<file path="config.mk">
export PLATFORM = asap7
export DESIGN_NAME = dmem_stage
export DESIGN_NICKNAME = d
export VERILOG_FILES = /design/src/rtl/rv32i_types.sv /design/src/rtl/load_align.sv /design/src/rtl/dmem_stage.sv
export SDC_FILE = /design/constraint.sdc
export NUM_CORES = 1
export LEC_CHECK = 0
export BUFFER_PORTS_ARGS = -buffer_cell BUFx2_ASAP7_75t_R
export CAP_MARGIN = 20
export CORE_MARGIN = 1
export CORE_UTILIZATION = 45
export CORNER = TC
export DETAILED_ROUTE_END_ITERATION = 10
export PLACE_DENSITY = 0.68
export SLEW_MARGIN = 25
export SYNTH_ARGS = -nofsm -noshare
export SYNTH_HDL_FRONTEND = slang
export SYNTH_HIERARCHICAL = 1
export SYNTH_MINIMUM_KEEP_SIZE = 0
export SYNTH_SLANG_ARGS = --single-unit
</file>
<file path="constraint.sdc">
# times in ps, capacitances in fF
create_clock -name clk -period 1020 [get_ports clk]
set_clock_uncertainty 10 [all_clocks]
set_input_delay 204 -clock clk [delete_from_list [all_inputs] [get_ports clk]]
set_output_delay 204 -clock clk [all_outputs]
set_load 2 [all_outputs]
</file>
<file path="src/rtl/rv32i_types.sv">
// rtl/rv32i_types.sv - shared RV32I/RV64I opcode, funct3, access-size and dmem stage state types.
package rv32i_types;

  typedef enum logic [6:0] {
    op_load  = 7'b0000011,
    op_imm   = 7'b0010011,
    op_store = 7'b0100011,
    op_reg   = 7'b0110011
  } rv32i_opcode_t;

  typedef enum logic [2:0] {
    f3_lb  = 3'b000,
    f3_lh  = 3'b001,
    f3_lw  = 3'b010,
    f3_ld  = 3'b011,
    f3_lbu = 3'b100,
    f3_lhu = 3'b101,
    f3_lwu = 3'b110
  } load_funct3_t;

  typedef enum logic [2:0] {
    f3_sb = 3'b000,
    f3_sh = 3'b001,
    f3_sw = 3'b010,
    f3_sd = 3'b011
  } store_funct3_t;

  typedef enum logic [1:0] {
    IDLE = 2'b00,
    REQ  = 2'b01,
    DONE = 2'b10
  } dmem_state_t;

  // funct3[1:0] encodes log2 of the access size in bytes
  typedef enum logic [1:0] {
    size_byte  = 2'b00,
    size_half  = 2'b01,
    size_word  = 2'b10,
    size_dword = 2'b11
  } access_size_t;

endpackage

</file>
<file path="src/rtl/load_align.sv">
// rtl/load_align.sv - moves the addressed lane(s) of a cache word down to bit 0 and sign/zero-extends.
module load_align
  import rv32i_types::*;
#(
  parameter int DATA_W = 32,
  parameter int OFS_W  = 2
) (
  input  logic [DATA_W-1:0] rdata,
  input  logic [OFS_W-1:0]  offset,
  input  logic [2:0]        funct3,
  output logic [DATA_W-1:0] result
);

  logic [DATA_W-1:0] shifted;
  logic              sign;
  int                nbits;

  always_comb begin
    shifted = rdata >> {offset, 3'b000};
    nbits   = 8 << funct3[1:0];
    sign    = 1'b0;
    unique case (access_size_t'(funct3[1:0]))
      size_byte: sign = shifted[7];
      size_half: sign = shifted[15];
      size_word: sign = shifted[31];
      default:   sign = shifted[DATA_W-1];
    endcase
    // funct3[2] selects the unsigned load variants
    sign = sign & ~funct3[2];
    for (int i = 0; i < DATA_W; i++) begin
      result[i] = (i < nbits) ? shifted[i] : sign;
    end
  end

endmodule

</file>
<file path="src/rtl/dmem_stage.sv">
// rtl/dmem_stage.sv - pipeline memory stage: issues one cache load/store per instruction and aligns the result.
module dmem_stage
  import rv32i_types::*;
#(
  parameter int DATA_W = 32,
  parameter int LANES  = DATA_W / 8
) (
  input  logic              clk,
  input  logic              rst,
  input  logic              in_valid,
  output logic              in_ready,
  input  logic [6:0]        in_opcode,
  input  logic [2:0]        in_funct3,
  input  logic [DATA_W-1:0] in_addr,
  input  logic [DATA_W-1:0] in_wdata,
  output logic              out_valid,
  input  logic              out_ready,
  output logic [DATA_W-1:0] out_rdata,
  output logic [LANES-1:0]  out_rmask,
  output logic [LANES-1:0]  out_wmask,
  output logic              out_misaligned,
  output logic              dmem_read,
  output logic              dmem_write,
  output logic [DATA_W-1:0] dmem_address,
  output logic [DATA_W-1:0] dmem_wdata,
  output logic [LANES-1:0]  dmem_byte_enable,
  input  logic [DATA_W-1:0] dmem_rdata,
  input  logic              dmem_resp
);

  localparam int OFS_W = $clog2(LANES);

  dmem_state_t       state, next_state;
  logic [6:0]        opcode_q;
  logic [2:0]        funct3_q;
  logic [DATA_W-1:0] addr_q, wdata_q, rdata_q, load_result;
  logic [OFS_W-1:0]  offset;
  logic [LANES-1:0]  size_mask;
  logic              is_load, is_store, fault;

  // Illegal funct3 encodings are reported through the same fault flag as misalignment
  function automatic logic access_fault(input logic [6:0] op, input logic [2:0] f3,
                                        input logic [OFS_W-1:0] ofs);
    logic [OFS_W-1:0] align_bits;
    logic             illegal;
    align_bits = OFS_W'((1 << f3[1:0]) - 1);
    illegal    = 1'b0;
    if (op == op_load)
      illegal = (f3 == 3'b111) || (DATA_W == 32 && f3[1:0] == 2'b11);
    else if (op == op_store)
      illegal = f3[2] || (DATA_W == 32 && f3[1:0] == 2'b11);
    return (op == op_load || op == op_store) && (illegal || ((ofs & align_bits) != '0));
  endfunction

  assign offset   = addr_q[OFS_W-1:0];
  assign is_load  = (opcode_q == op_load);
  assign is_store = (opcode_q == op_store);
  assign fault    = access_fault(opcode_q, funct3_q, offset);

  always_comb begin
    size_mask = '0;
    for (int i = 0; i < LANES; i++) begin
      size_mask[i] = (i < (1 << funct3_q[1:0]));
    end
    size_mask = size_mask << offset;
  end

  always_ff @(posedge clk or posedge rst) begin
    if (rst) state <= IDLE;
    else     state <= next_state;
  end

  always_comb begin
    next_state = state;
    unique case (state)
      IDLE: if (in_valid) begin
        next_state = ((in_opcode == op_load || in_opcode == op_store) &&
                      !access_fault(in_opcode, in_funct3, in_addr[OFS_W-1:0])) ? REQ : DONE;
      end
      REQ:     if (dmem_resp) next_state = DONE;
      DONE:    if (out_ready) next_state = IDLE;
      default: next_state = IDLE;
    endcase
  end

  always_ff @(posedge clk or posedge rst) begin
    if (rst) begin
      opcode_q <= '0;
      funct3_q <= '0;
      addr_q   <= '0;
      wdata_q  <= '0;
      rdata_q  <= '0;
    end else if (state == IDLE && in_valid) begin
      opcode_q <= in_opcode;
      funct3_q <= in_funct3;
      addr_q   <= in_addr;
      wdata_q  <= in_wdata;
      rdata_q  <= '0;
    end else if (state == REQ && dmem_resp && is_load) begin
      rdata_q <= load_result;
    end
  end

  load_align #(.DATA_W(DATA_W), .OFS_W(OFS_W)) u_load_align (
    .rdata  (dmem_rdata),
    .offset (offset),
    .funct3 (funct3_q),
    .result (load_result)
  );

  assign in_ready         = (state == IDLE);
  assign out_valid        = (state == DONE);
  assign out_rdata        = rdata_q;
  assign out_misaligned   = fault;
  assign out_rmask        = (is_load && !fault) ? size_mask : '0;
  assign out_wmask        = (is_store && !fault) ? size_mask : '0;
  assign dmem_read        = (state == REQ) && is_load;
  assign dmem_write       = (state == REQ) && is_store;
  assign dmem_address     = {addr_q[DATA_W-1:OFS_W], {OFS_W{1'b0}}};
  assign dmem_wdata       = dmem_write ? (wdata_q << {offset, 3'b000}) : '0;
  assign dmem_byte_enable = dmem_write ? size_mask : '0;

endmodule

</file>
<file path="asap7_excerpts/config.mk">
# From asap7/config.mk (excerpt)
# A value set with ?= is a default, which the design's own settings replace.
export DONT_USE_CELLS          = *x1p*_ASAP7* *xp*_ASAP7*
export DONT_USE_CELLS          += SDF* ICG*
export PLACE_DENSITY ?= 0.60
export MIN_ROUTING_LAYER       ?= M2
export MIN_CLK_ROUTING_LAYER   ?= M4
export MAX_ROUTING_LAYER       ?= M7
</file>
<file path="asap7_excerpts/tech.lef">
# From asap7/lef/asap7_tech_1x_201209.lef (excerpt)
LAYER M2
  TYPE ROUTING ;
  DIRECTION HORIZONTAL ;
  WIDTH 0.018 ;
  PITCH 0.045 0.036 ;
END M2
LAYER M3
  TYPE ROUTING ;
  DIRECTION VERTICAL ;
  PITCH 0.036 ;
  WIDTH 0.018 ;
END M3
LAYER M4
  TYPE ROUTING ;
  DIRECTION HORIZONTAL ;
  PITCH 0.048 ;
  WIDTH 0.024 ;
END M4
LAYER M5
  TYPE ROUTING ;
  DIRECTION VERTICAL ;
  PITCH 0.048 ;
  WIDTH 0.024 ;
END M5
LAYER M6
  TYPE ROUTING ;
  DIRECTION HORIZONTAL ;
  PITCH 0.064 ;
  WIDTH 0.032 ;
END M6
LAYER M7
  TYPE ROUTING ;
  DIRECTION VERTICAL ;
  PITCH 0.064 ;
  WIDTH 0.032 ;
  TYPE ROUTING ;
  DIRECTION VERTICAL ;
END M7
# From asap7/lef/asap7sc7p5t_28_R_1x_220121a.lef (excerpt)
SITE asap7sc7p5t
  CLASS CORE ;
  SIZE 0.054 BY 0.270 ;
END asap7sc7p5t
</file>
<file path="asap7_excerpts/setRC.tcl">
# From asap7/setRC.tcl (excerpt)
# Resistance in kohm and capacitance in fF, per um of wire. Final timing uses extracted values instead.
set_layer_rc -layer M2 -resistance 4.62311E-02 -capacitance 1.84542E-01
set_layer_rc -layer M3 -resistance 3.63251E-02 -capacitance 1.53955E-01
set_layer_rc -layer M4 -resistance 2.03083E-02 -capacitance 1.89434E-01
set_layer_rc -layer M5 -resistance 1.93005E-02 -capacitance 1.71593E-01
set_layer_rc -layer M6 -resistance 1.18619E-02 -capacitance 1.76146E-01
set_layer_rc -layer M7 -resistance 1.25311E-02 -capacitance 1.47030E-01
set_wire_rc -signal -resistance 3.23151E-02 -capacitance 1.73323E-01
set_wire_rc -clock -resistance 5.13971E-02 -capacitance 1.44549E-01
</file>
<file path="asap7_excerpts/cells.lib">
/* Excerpt of the cell library that the flow read, with its values unchanged. It holds, for a
   selection of cell families, the type with the most total area after synthesis (run 1). It also
   covers part of the worst setup path after synthesis (run 1). Some of that path's arcs have their
   delay table, in full. The other tables are samples, cut to their first index points. All files
   have the units and conditions of the first. Everything else is left out. */
/* asap7/lib/NLDM/asap7sc7p5t_INVBUF_RVT_TT_nldm_220122.lib.gz */
library (asap7sc7p5t_INVBUF_RVT_TT_nldm_211120) {
  delay_model : table_lookup;
  capacitive_load_unit (1,ff);
  leakage_power_unit : "1pW";
  time_unit : "1ps";
  voltage_unit : "1V";
  input_threshold_pct_fall : 50;
  input_threshold_pct_rise : 50;
  nom_temperature : 25;
  nom_voltage : 0.7;
  output_threshold_pct_fall : 50;
  output_threshold_pct_rise : 50;
  slew_lower_threshold_pct_fall : 10;
  slew_lower_threshold_pct_rise : 10;
  slew_upper_threshold_pct_fall : 90;
  slew_upper_threshold_pct_rise : 90;
  operating_conditions (PVT_0P7V_25C) {
    process : 1;
    temperature : 25;
    voltage : 0.7;
  }
  cell (BUFx2_ASAP7_75t_R) {
    area : 0.0729;
    leakage_power () {
      value : 136.426;
    }
    pin (Y) {
      direction : output;
      function : "A";
      max_capacitance : 92.16;
    }
    pin (A) {
      direction : input;
      capacitance : 0.534279;
      rise_capacitance : 0.534279;
      fall_capacitance : 0.53423;
    }
  }
}
/* asap7/lib/NLDM/asap7sc7p5t_OA_RVT_TT_nldm_211120.lib.gz */
library (asap7sc7p5t_OA_RVT_TT_nldm_211120) {
  power_lut_template (power_template_7x7_x1) {
    variable_1 : input_transition_time;
    variable_2 : total_output_net_capacitance;
  }
  cell (OA21x2_ASAP7_75t_R) {
    area : 0.10206;
    leakage_power () {
      value : 177.822;
    }
    pin (Y) {
      direction : output;
      function : "(A1 * B) + (A2 * B)";
      max_capacitance : 92.16;
      internal_power () {
        related_pin : "B";
        when : "(!A1 * A2)";
        rise_power (power_template_7x7_x1) {
          index_1 ("5, 10");
          index_2 ("1.44, 2.88");
          values ( \
            "0.171632, 0.179926", \
            "0.167973, 0.176017" \
          );
        }
      }
    }
    pin (A1) {
      direction : input;
      capacitance : 0.554684;
      rise_capacitance : 0.547145;
      fall_capacitance : 0.554684;
    }
    pin (A2) {
      direction : input;
      capacitance : 0.584891;
      rise_capacitance : 0.583924;
      fall_capacitance : 0.584891;
    }
    pin (B) {
      direction : input;
      capacitance : 0.572654;
      rise_capacitance : 0.572654;
      fall_capacitance : 0.565111;
    }
  }
}
/* asap7/lib/NLDM/asap7sc7p5t_SEQ_RVT_TT_nldm_220123.lib */
library (asap7sc7p5t_SEQ_RVT_TT_nldm_220123) {
  lu_table_template (delay_template_7x7) {
    variable_1 : input_net_transition;
    variable_2 : total_output_net_capacitance;
  }
  power_lut_template (passive_power_template_7x1) {
    variable_1 : input_transition_time;
  }
  cell (DFFASRHQNx1_ASAP7_75t_R) {
    area : 0.37908;
    leakage_power () {
      value : 288.555;
    }
    pin (QN) {
      direction : output;
      function : "IQN";
      max_capacitance : 46.08;
      timing () {
        related_pin : "CLK";
        timing_sense : non_unate;
        timing_type : rising_edge;
        cell_rise (delay_template_7x7) {
          index_1 ("5, 10, 20, 40, 80, 160, 320");
          index_2 ("0.72, 1.44, 2.88, 5.76, 11.52, 23.04, 46.08");
          values ( \
            "51.286, 56.4726, 65.0016, 79.1087, 103.387, 149.391, 240.437", \
            "53.0107, 58.1956, 66.7304, 80.8384, 105.117, 151.12, 242.151", \
            "56.3661, 61.5683, 70.0939, 84.197, 108.496, 154.343, 245.679", \
            "61.9452, 67.1315, 75.668, 89.7751, 114.05, 160.054, 251.087", \
            "69.8395, 75.034, 83.5705, 97.6775, 121.97, 167.944, 259.157", \
            "80.5917, 85.7686, 94.3048, 108.414, 132.658, 178.637, 269.669", \
            "94.6007, 99.7828, 108.309, 122.414, 146.703, 192.672, 283.54" \
          );
        }
      }
    }
    pin (CLK) {
      direction : input;
      capacitance : 0.462899;
      rise_capacitance : 0.462899;
      fall_capacitance : 0.461096;
      internal_power () {
        when : "(!D * !RESETN * !SETN * !QN)";
        rise_power (passive_power_template_7x1) {
          index_1 ("5, 10");
          values ( \
            "0.267014, 0.264108" \
          );
        }
      }
    }
    pin (D) {
      direction : input;
      capacitance : 0.561679;
      rise_capacitance : 0.561679;
      fall_capacitance : 0.558755;
    }
    pin (RESETN) {
      direction : input;
      capacitance : 0.73979;
      rise_capacitance : 0.73979;
      fall_capacitance : 0.737324;
    }
    pin (SETN) {
      direction : input;
      capacitance : 1.07945;
      rise_capacitance : 1.07724;
      fall_capacitance : 1.07945;
    }
    ff (IQN,IQNN) {
      clear : "!SETN";
      clocked_on : "CLK";
      next_state : "!D";
      preset : "!RESETN";
    }
  }
}
/* asap7/lib/NLDM/asap7sc7p5t_SIMPLE_RVT_TT_nldm_211120.lib.gz */
library (asap7sc7p5t_SIMPLE_RVT_TT_nldm_211120) {
  lu_table_template (delay_template_7x7_x1) {
    variable_1 : input_net_transition;
    variable_2 : total_output_net_capacitance;
  }
  cell (AND3x1_ASAP7_75t_R) {
    area : 0.08748;
    pin (Y) {
      direction : output;
      function : "(A * B * C)";
      max_capacitance : 46.08;
      timing () {
        related_pin : "B";
        timing_sense : positive_unate;
        timing_type : combinational;
        cell_rise (delay_template_7x7_x1) {
          index_1 ("5, 10, 20, 40, 80, 160, 320");
          index_2 ("0.72, 1.44, 2.88, 5.76, 11.52, 23.04, 46.08");
          values ( \
            "22.9573, 26.7061, 33.1734, 44.982, 67.8443, 113.285, 204.001", \
            "24.1001, 27.8392, 34.2918, 46.1185, 68.9829, 114.424, 205.138", \
            "26.3619, 30.0796, 36.5231, 48.3377, 71.2109, 116.645, 207.375", \
            "30.2558, 34.1009, 40.6426, 52.5282, 75.4107, 120.863, 211.598", \
            "36.0929, 39.9638, 46.6283, 58.6928, 81.8073, 127.282, 218.033", \
            "44.0733, 48.1499, 54.9234, 67.0659, 90.2441, 136.11, 226.82", \
            "55.2132, 59.7234, 66.812, 79.244, 102.313, 148.075, 239.221" \
          );
        }
      }
    }
    pin (A) {
      direction : input;
      capacitance : 0.589755;
      rise_capacitance : 0.589102;
      fall_capacitance : 0.589755;
    }
    pin (B) {
      direction : input;
      capacitance : 0.553015;
      rise_capacitance : 0.553015;
      fall_capacitance : 0.541101;
    }
    pin (C) {
      direction : input;
      capacitance : 0.55229;
      rise_capacitance : 0.55229;
      fall_capacitance : 0.539277;
    }
  }
  cell (NAND2x1_ASAP7_75t_R) {
    area : 0.08748;
    leakage_power () {
      value : 91.2355;
    }
    pin (Y) {
      direction : output;
      function : "(!A) + (!B)";
      max_capacitance : 46.08;
    }
    pin (A) {
      direction : input;
      capacitance : 0.990183;
      rise_capacitance : 0.990183;
      fall_capacitance : 0.953971;
    }
    pin (B) {
      direction : input;
      capacitance : 0.990331;
      rise_capacitance : 0.988843;
      fall_capacitance : 0.990331;
    }
  }
  cell (NOR3x1_ASAP7_75t_R) {
    area : 0.16038;
    leakage_power () {
      value : 93.686;
    }
    pin (Y) {
      direction : output;
      function : "(!A * !B * !C)";
      max_capacitance : 46.08;
    }
    pin (A) {
      direction : input;
      capacitance : 1.31584;
      rise_capacitance : 1.31584;
      fall_capacitance : 1.31276;
    }
    pin (B) {
      direction : input;
      capacitance : 1.27821;
      rise_capacitance : 1.22697;
      fall_capacitance : 1.27821;
    }
    pin (C) {
      direction : input;
      capacitance : 1.2352;
      rise_capacitance : 1.17855;
      fall_capacitance : 1.2352;
    }
  }
}
</file>
Cells and area after synthesis (run 1), for the excerpt's cell types
{"lib_cell": "DFFASRHQNx1", "count": 108, "total_area_um2": 40.941}
{"lib_cell": "OA21x2", "count": 92, "total_area_um2": 9.390}
{"lib_cell": "NOR3x1", "count": 32, "total_area_um2": 5.132}
{"lib_cell": "BUFx2", "count": 65, "total_area_um2": 4.738}
{"lib_cell": "NAND2x1", "count": 53, "total_area_um2": 4.636}
{"lib_cell": "AND3x1", "count": 9, "total_area_um2": 0.787}
{"lib_cell": "types not in the excerpt (31)", "count": 381, "total_area_um2": 33.680}
{"lib_cell": "total", "count": 740, "total_area_um2": 99.304}

Cell delays on the worst setup path before layout (run 1)
Ideal clock, no wire load.
{"block": "synth_launch", "kind": "register to output", "launch_clock_arrival_ps": 0.0}
{"lib_cell": "DFFASRHQNx1", "arc": "CLK -> QN", "edges": "rise -> rise", "input_slew_ps": 0.0, "load_cap_fF": 1.54, "cell_delay_ps": 55.3, "t_out_ps": 55.3}
{"lib_cell": "AND4x1", "arc": "C -> Y", "edges": "rise -> rise", "input_slew_ps": 27.2, "load_cap_fF": 1.98, "cell_delay_ps": 40.0, "t_out_ps": 95.3}
{"lib_cell": "AND5x1", "arc": "E -> Y", "edges": "rise -> rise", "input_slew_ps": 25.6, "load_cap_fF": 3.36, "cell_delay_ps": 54.1, "t_out_ps": 149.4}
{"lib_cell": "BUFx2", "arc": "A -> Y", "edges": "rise -> rise", "input_slew_ps": 39.3, "load_cap_fF": 5.53, "cell_delay_ps": 36.4, "t_out_ps": 185.9}
{"lib_cell": "AND3x1", "arc": "B -> Y", "edges": "rise -> rise", "input_slew_ps": 28.4, "load_cap_fF": 2.00, "cell_delay_ps": 34.3, "t_out_ps": 220.1}
{"block": "synth_capture", "arrival_time_ps": 220.1, "required_ps": 806.0, "slack_ps": 585.9}

==> impl_metrics.toml, run 1 <==
[global_routing]
grt_use_total = 0.0972
grt_max_degree = 93
grt-ovfl-total = 0
grt_pass1_wl_mm = 3.55
grt_pass1_vias = 6802

[routing]
num_vias = 7366
first_pass_iters = 4
routedWlPerCell_um = 2.06
via_per_inst = 6.59
ant_nets = 0
first_iter_violations = 162
route.detailed.drc = 0
routed_wl_mm = 2.30

[worst_setup_path]
end_kind = "primary output"
cp.arrival_ps = 449
crit_start = "addr_q[1]$_DFFE_PP0P_"
critPathLaunchType = "flop"
required_ps = 806
crit_type = "flop to primary output"
cp_max_fo = 28
r2r_start = "addr_q[1]$_DFFE_PP0P_"
reg2reg_depth = 6

[sta]
setup_tns_ps = 0
rsz0062_at_grt = "false"
period_needed_ps = 663
fmax_mhz = 1510
timing.final.crit_share = 0.650
worst_pin_slew_ps = 241
setup_viol = 0
maxSlewViolCount = 0
final-hold-violation-count = 0
max-slew-margin-rel = 0.248

[clock_network]
holdBufCountCts = 0
clkLatencyLatePin_ps = 67
clk_pin_slew_ps = 32
root_buffer = "BUFx4"
cts-resized-gates = 0
cts.sinks = 108
cts_max_level = 3
clock_path_buffers = 2
postCtsSetupBuffers = 0
cts_tree = "built"
cts_buffers = 9

[synthesis]
synth_seq_area_share = 0.412
netlist_area_um2 = 99.3
netlist_instances = 740
ys_seq_elements = 108
synth_area_per_cell_um2 = 0.134
ys_warn_count = 33
synth_top_area_share = 0.412
synthTopCellsByArea = "DFFASRHQNx1 41%, OA21x2 9.5%, NOR3x1 5.2%"
synth.distinct_cells = 37
yosysTopAreaCell = "DFFASRHQNx1"

[cells_and_area]
layout_common_cells = "221 x BUFx2, 108 x DFFASRHQNx1, 108 x TIEHIx1, 92 x OA21x2, 84 x INVx1"
fin_nets = 1115
drive_gt1_frac = 0.488
syn2layout_area_growth_pct = 19.5
final_core_util = 0.550
final_common_cell = "BUFx2"
antenna_cells = 0

[place]
io_buffers = 221
gp_congestion = 0.571
place_hpwl_mm = 1.74

[power_and_ir_drop]
ir_drop_mv = 1.01
p_total_w = 0.000371
power.leakage_nw = 89.9
cellPowerDensity_nw_per_um2 = 3130

[flow_run]
maxCapViolations = 0

[min_path]
hold_start = "opcode_q[2]$_DFFE_PP0P_"
whs_path_depth = 2
hold_path.class = "flop to flop"

[die]
core_um2 = 216
ios = 224
die_y_um = 16.9
die_x_um = 16.9
rows = 54
initial_utilization = 0.460
die_area_um2 = 284

[run_status]
status = "finished, final reports clean"
## critical path, stage by stage, from the launching register on
cell	delay (ps)
DFFASRHQNx1	154
INVx2	106
OA211x2	62
OA21x2	25
BUFx2	23
## layout make-up
| cell class | count | area [µm²] |
|---|---|---|
| Tie cell | 110 | 4.81 |
| Fill cell | 1211 | 97.1 |
| Timing Repair Buffer | 227 | 16.7 |
| Clock inverter | 5 | 0.729 |
| Tap cell | 108 | 3.15 |
| Sequential cell | 108 | 40.9 |
| Clock buffer | 11 | 1.30 |
| Multi-Input combinational cell | 460 | 47.1 |
| Inverter | 88 | 3.95 |
## cells in the mapped netlist, drive strengths merged
| library cell | n |
|---|---|
| OA22 | 2 |
| OA21 | 92 |
| AOI21 | 3 |
| NOR2 | 36 |
| OA211 | 20 |
| TIELO | 1 |
| AO32 | 15 |
| OR5 | 2 |
| OA33 | 1 |
| NAND3 | 1 |
| AND5 | 2 |
| AO22 | 1 |
| NAND2 | 55 |
| AND3 | 9 |
| AO21 | 70 |
| OAI21 | 9 |
| AND4 | 3 |
| OR2 | 44 |
| AO31 | 1 |
| INV | 88 |
| AOI22 | 6 |
| OR3 | 4 |
| DFFASRHQN | 108 |
| AOI211 | 1 |
| TIEHI | 1 |
| BUF | 82 |
| NOR3 | 32 |
| AND2 | 51 |
## where the power goes
part | switching, W | leakage [nW] | internal [W]
clock | 0.0000443 | 2.26 | 0.0000266
combinational | 0.0000810 | 69.0 | 0.0000770
sequential | 0.0000163 | 18.7 | 0.000126
## cell families after synthesis
logic type | synth area share
AOI/OAI and AO/OA | 0.235
and+or+nand+nor | 0.239
DFF | 0.412
other | 0.000881
buffers and inverters | 0.113
## metrics by stage
stage          instances  instance area, µm²  worst slack, ps  hold WS, ps
2_1_floorplan        848                 104              518         58.1
3_3_place_gp        1101                 117              391         59.9
3_5_place_dp        1101                 117              390         60.6
4_1_cts             1117                 119              310         58.5
5_1_grt             1117                 119              344         60.0
6_report            1117                 119              357         57.9
## worst paths after layout
kind	endpoint	slack, ps
min in group asynchronous	out_rdata[19]$_DFFE_PP0P_	162
setup / recovery	dmem_wdata[17]	357
hold / removal	opcode_q[2]$_DFFE_PP0P_	58
setup reg to reg	out_rdata[15]$_DFFE_PP0P_	446
hold reg to reg	opcode_q[2]$_DFFE_PP0P_	58
max in group asynchronous	addr_q[4]$_DFFE_PP0P_	684
## layer usage
| layer | GRT usage | up-vias | wire length (µm) |
|---|---|---|---|
| M5 | 0.0333 | 0 | 112 |
| M2 | 0.227 | 3938 | 879 |
| M6 | 0 | 0 | 0 |
| M3 | 0.183 | 482 | 1060 |
| M7 | 0 | - | 0 |
| M1 | - | 2818 | - |
| M4 | 0.0352 | 128 | 253 |
## sequential cells by signal (all words and copies together), names as in the netlist
register   cells
wdata_q       32
out_rdata     32
addr_q        32
funct3_q       3
opcode_q       7
state          2
Power figures use the tool's default switching activity.
==> run 2: changes to the inputs <==
==> constraint.sdc (replaced) <==
# times in ps, capacitances in fF
create_clock -name clk -period 680 [get_ports clk]
set_clock_uncertainty 10 [all_clocks]
set_input_delay 136 -clock clk [delete_from_list [all_inputs] [get_ports clk]]
set_output_delay 136 -clock clk [all_outputs]
set_load 2 [all_outputs]
==> run 2 against run 1 <==
Final area up 0.49%. Wire length up 0.13%. Die area unchanged. Total power up 49%. Largest cell class unchanged. Non-clock buffer count up 3. Combinational power up 53%. Clock-buffer cell count down 2. Register-to-register slack worse by 320 ps. Critical path type unchanged. Worst hold slack better by 0.56 ps.
==> impl_metrics.toml, run 2 (synthesis gave the netlist of run 1 again) <==
[run_status]
status = "finished, final reports clean"

[clock_network]
clkLatencyLatePin_ps = 69
cts_max_level = 3
clk_pin_slew_ps = 34
cts_buffers = 9
cts_tree = "built"
root_buffer = "BUFx4"
holdBufCountCts = 0
postCtsSetupBuffers = 0
clock_path_buffers = 2
cts-resized-gates = 0
cts.sinks = 108

[cells_and_area]
antenna_cells = 0
seq_area_um2 = 40.9
syn2layout_area_growth_pct = 20.1
drive_gt1_frac = 0.488
layout_common_cells = "221 x BUFx2, 108 x DFFASRHQNx1, 108 x TIEHIx1, 92 x OA21x2, 85 x INVx1"
nFillCells = 1224
fin_nets = 1118
multi_input_area_um2 = 47.1
final_core_util = 0.553
final_common_cell = "BUFx2"

[routing]
m3_length_mm = 1.04
first_iter_violations = 250
routedWlPerCell_um = 2.06
m2Wirelength_um = 895
dr_wl_m4_um = 255
num_vias = 7356
via_per_inst = 6.57
first_pass_iters = 4
route.detailed.drc = 0
ant_nets = 0
routed_wl_mm = 2.31

[sta]
max-slew-margin-rel = 0.303
maxSlewViolCount = 0
worst_pin_slew_ps = 223
rsz0062_at_grt = "false"
final-hold-violation-count = 0
fmax_mhz = 1780
period_needed_ps = 563
setup_tns_ps = 0
timing.final.crit_share = 0.828
setup_viol = 0

[place]
place_hpwl_mm = 1.71
gp_congestion = 0.565
io_buffers = 221

[min_path]
whs_path_depth = 2
hold_path.class = "flop to flop"
whs_endpoint = "opcode_q[2]$_DFFE_PP0P_"
hold_start = "opcode_q[2]$_DFFE_PP0P_"

[global_routing]
grt_pass1_vias = 6696
grt-ovfl-total = 0
grt_use_total = 0.0977
grt_max_degree = 109
grt_pass1_wl_mm = 3.55

[power_and_ir_drop]
power.leakage_nw = 91.0
ir_drop_mv = 1.54
cellPowerDensity_nw_per_um2 = 4640

[worst_setup_path]
cp.arrival_ps = 417
slowest_stage = "AND5x1"
max_stage_delay_ps = 110
crit_type = "flop to primary output"
critPathLaunchType = "flop"
path_cells = "INVx1 -> AND5x1 -> NAND2x1 -> NOR2x1 -> BUFx2"
worstSetupPathDepth = 5
r2r_end = "out_rdata[15]$_DFFE_PP0P_"
required_ps = 534
cp_max_fo = 22
r2r_start = "addr_q[1]$_DFFE_PP0P_"
reg2reg_depth = 7
path_delay_family = "simple AND/OR/NAND/NOR gates"
crit_buf_inv = 2
ff2ff_setup_slack_ps = 124
end_kind = "primary output"

[flow_run]
maxCapViolations = 0

[die]
die_area_um2 = 284
die_y_um = 16.9
core_um2 = 216
rows = 54
initial_utilization = 0.460
die_x_um = 16.9
ios = 224
[run 2: cell count changes in the layout (fill, tap and decap cells not counted)]
cell	previous run	this run
BUFx6f	1	2
CKINVDCx5p33	0	1
INVx8	0	1
INVx1	84	85
BUFx24	0	1
BUFx8	1	0
INVx3	4	5
CKINVDCx6p67	1	0
INVx2	1	0
[run 2: cell type report]
type	instances	share of cell area
multi-input cells	460	0.395
flip-flops and latches	108	0.343
clock buffers	9	0.00770
well taps	108	0.0264
repair buffers	230	0.147
inverters	88	0.0330
clock inverters	7	0.00770
tie cells	110	0.0404
[run 2: per-stage QoR]
| step | power [W] | hold slack, ps | std cells | setup slack, ps | area [µm²] |
|---|---|---|---|---|---|
| after global placement | 0.000454 | 60.8 | 1103 | 145 | 117 |
| after detailed placement | 0.000455 | 60.3 | 1103 | 139 | 117 |
| after floorplan | 0.000429 | 58.1 | 848 | 246 | 104 |
| final | 0.000553 | 58.4 | 1120 | 117 | 119 |
| after global routing | 0.000573 | 61.3 | 1120 | 97.2 | 119 |
| after CTS | 0.000554 | 58.8 | 1119 | 117 | 119 |
[run 2: routing by layer]
layer,share of wire,GRT usage,vias to the layer above
M1,-,-,2824
M2,0.39,0.230,3973
M3,0.45,0.178,431
M4,0.11,0.0398,128
M5,0.049,0.0347,0
M6,0,0,0
M7,0,0,-
[run 2: how the worst max path moves through the flow]
stage / from / end / slack, ps
2_1_floorplan: rst / addr_q[0]$_DFFE_PP0P_ / 246
3_3_place_gp: addr_q[1]$_DFFE_PP0P_ / out_rdata[10]$_DFFE_PP0P_ / 145
3_5_place_dp: addr_q[1]$_DFFE_PP0P_ / out_rdata[10]$_DFFE_PP0P_ / 139
4_1_cts: state[0]$_DFFE_PP0P_ / dmem_wdata[12] / 117
5_1_grt: state[0]$_DFFE_PP0P_ / dmem_wdata[11] / 97
6_report: state[0]$_DFFE_PP0P_ / dmem_wdata[11] / 117
[run 2: power by group]
group,internal [W],switching (W)
combinational,0.000117,0.000126
sequential,0.000188,0.0000210
clock,0.0000306,0.0000710
total,0.000336,0.000217
[run 2: worst reg2reg max path, stage delays in order (launching register included)]
cell,delay [ps]
DFFASRHQNx1,61
BUFx3,45
INVx1,119
INVx3,72
OA211x2,82
OR5x1,96
NAND2x2,32
AO21x2,23
==> run 3: changes to the inputs <==
--- a/config.mk
+++ b/config.mk
@@ -11,7 +11,7 @@
 export CORE_UTILIZATION = 45
 export CORNER = TC
 export DETAILED_ROUTE_END_ITERATION = 10
-export PLACE_DENSITY = 0.68
+export PLACE_DENSITY = 0.71
 export SLEW_MARGIN = 25
 export SYNTH_ARGS = -nofsm -noshare
 export SYNTH_HDL_FRONTEND = slang
==> constraint.sdc (replaced) <==
# times in ps, capacitances in fF
create_clock -name clk -period 490 [get_ports clk]
set_clock_uncertainty 10 [all_clocks]
set_input_delay 98 -clock clk [delete_from_list [all_inputs] [get_ports clk]]
set_output_delay 98 -clock clk [all_outputs]
set_load 2 [all_outputs]
==> run 3 against run 2 <==
Global-route usage about the same. Die area unchanged. Sequential power up 39%. Via count up 1.7%. Combinational power up 39%. Critical path type unchanged. Highest routed layer unchanged.
==> impl_metrics.toml, run 3 (synthesis gave the netlist of run 1 again) <==
[sta]
worst_pin_slew_ps = 180
period_needed_ps = 473
setup_viol = 0
timing.final.crit_share = 0.964
final-hold-violation-count = 0
rsz0062_at_grt = "false"
fmax_mhz = 2120
max-slew-margin-rel = 0.439
maxSlewViolCount = 0
setup_tns_ps = 0

[global_routing]
grtUsagem2 = 0.229
grt_use_total = 0.0978
use_m4 = 0.0384
top_usage_layer = "M2"
grt_pass1_wl_mm = 3.57
grt-ovfl-total = 0
grt_pass1_vias = 6902
grt_util_m3 = 0.180
grt_max_degree = 68

[worst_setup_path]
cp.arrival_ps = 365
crit_type = "flop to primary output"
required_ps = 382
cp_max_fo = 12
reg2reg_depth = 6
r2r_end = "out_rdata[15]$_DFFE_PP0P_"
endpoint = "dmem_wdata[16]"
end_kind = "primary output"
critPathLaunchType = "flop"
crit_start = "state[0]$_DFFE_PP0P_"
r2r_start = "addr_q[0]$_DFFE_PP0P_"
ff2ff_setup_slack_ps = 71

[die]
die_y_um = 16.9
die_x_um = 16.9
core_um2 = 216
rows = 54
die_area_um2 = 284
ios = 224
initial_utilization = 0.460

[routing]
first_pass_iters = 4
routed_wl_mm = 2.30
route.detailed.drc = 0
ant_nets = 0
num_vias = 7484
via_per_inst = 6.66
first_iter_violations = 230
routedWlPerCell_um = 2.05

[clock_network]
clkLatencyLatePin_ps = 67
clk_pin_slew_ps = 34
holdBufCountCts = 0
cts_buffers = 9
clock_path_buffers = 2
root_buffer = "BUFx4"
cts_max_level = 3
cts_tree = "built"
postCtsSetupBuffers = 0
cts.sinks = 108

[cells_and_area]
layout_common_cells = "221 x BUFx2, 108 x DFFASRHQNx1, 108 x TIEHIx1, 92 x OA21x2, 85 x INVx1"
drive_gt1_frac = 0.492
layout.cells.non_filler = 1124
final_common_cell = "BUFx2"
fin_nets = 1122
final_core_util = 0.556
syn2layout_area_growth_pct = 20.8
nFillCells = 1240
antenna_cells = 0
final_area_um2 = 120

[run_status]
status = "finished, final reports clean"

[power_and_ir_drop]
p_switching_w = 0.000296
cellPowerDensity_nw_per_um2 = 6470
comb_power_share = 0.434
p_total_w = 0.000776
power.leakage_nw = 91.9
p_int_w = 0.000480
clock_power_share = 0.192
sequentialPowerShare = 0.374
ir_drop_mv = 2.05
swShare = 0.381

[place]
place_hpwl_mm = 1.76
gp_congestion = 0.575
dp_cells = 1108
place_area_um2 = 118
io_buffers = 221

[flow_run]
maxCapViolations = 0

[min_path]
hold_path.class = "input port to flop"
run 3: changes by cell type in the layout (fill, tap and decap cells not counted), sizes merged:
cell	previous run	this run
BUF	239	245
CKINVDC	1	2
INV	94	91
run 3: final cells by class:
type / instances / area (µm²) / area share
Tie cell: 110 / 4.81 / 0.0401
Clock buffer: 11 / 1.33 / 0.0111
Timing Repair Buffer: 234 / 17.7 / 0.147
Clock inverter: 5 / 0.904 / 0.00753
Sequential cell: 108 / 40.9 / 0.341
Tap cell: 108 / 3.15 / 0.0262
Inverter: 88 / 3.94 / 0.0328
Multi-Input combinational cell: 460 / 47.3 / 0.394
run 3: power groups by stage:
stage,Sequential [W],Combinational [W],Clock [W]
floorplan,0.000293,0.000302,0
finish,0.000291,0.000337,0.000149
CTS,0.000291,0.000336,0.000151
global route,0.000293,0.000354,0.000158
detailed placement,0.000298,0.000335,0
global placement,0.000297,0.000334,0
run 3: timing repair:
action / CTS / global route
gates resized for setup: 0 / 2
endpoints found under the hold margin: 0 / 0
setup endpoints to repair: 0 / 8
run 3: how the worst min path moves through the flow:
stage                                        from                 endpoint  slack [ps]  depth (start not counted)
final                                 in_addr[11]   addr_q[11]$_DFFE_PP0P_          35                          2
after global routing                  in_addr[10]   addr_q[10]$_DFFE_PP0P_          29                          2
after CTS                             in_addr[11]   addr_q[11]$_DFFE_PP0P_          33                          2
after detailed placement  opcode_q[4]$_DFFE_PP0P_  opcode_q[4]$_DFFE_PP0P_          60                          2
after global placement    opcode_q[4]$_DFFE_PP0P_  opcode_q[4]$_DFFE_PP0P_          61                          2
after floorplan           opcode_q[2]$_DFFE_PP0P_  opcode_q[2]$_DFFE_PP0P_          58                          2
run 3: routing by layer:
layer,routed length (µm),share of wire
M2,872,0.38
M3,1050,0.46
M4,252,0.11
M5,120,0.052
M6,0,0
M7,0,0
run 3: per-stage QoR:
stage / worst slack, ps / hold WS (ps)
final: 17.4 / 34.7
after global routing: 0.530 / 28.8
after CTS: 11.0 / 32.8
after detailed placement: 80.1 / 60.4
after global placement: 84.4 / 60.6
after floorplan: 94.0 / 58.1
run 3: critical path, stage by stage (launching register included):
cell	delay (ps)
DFFASRHQNx1	76
INVx1	31
AND5x1	89
BUFx3	47
OA21x2	26
BUFx2	21
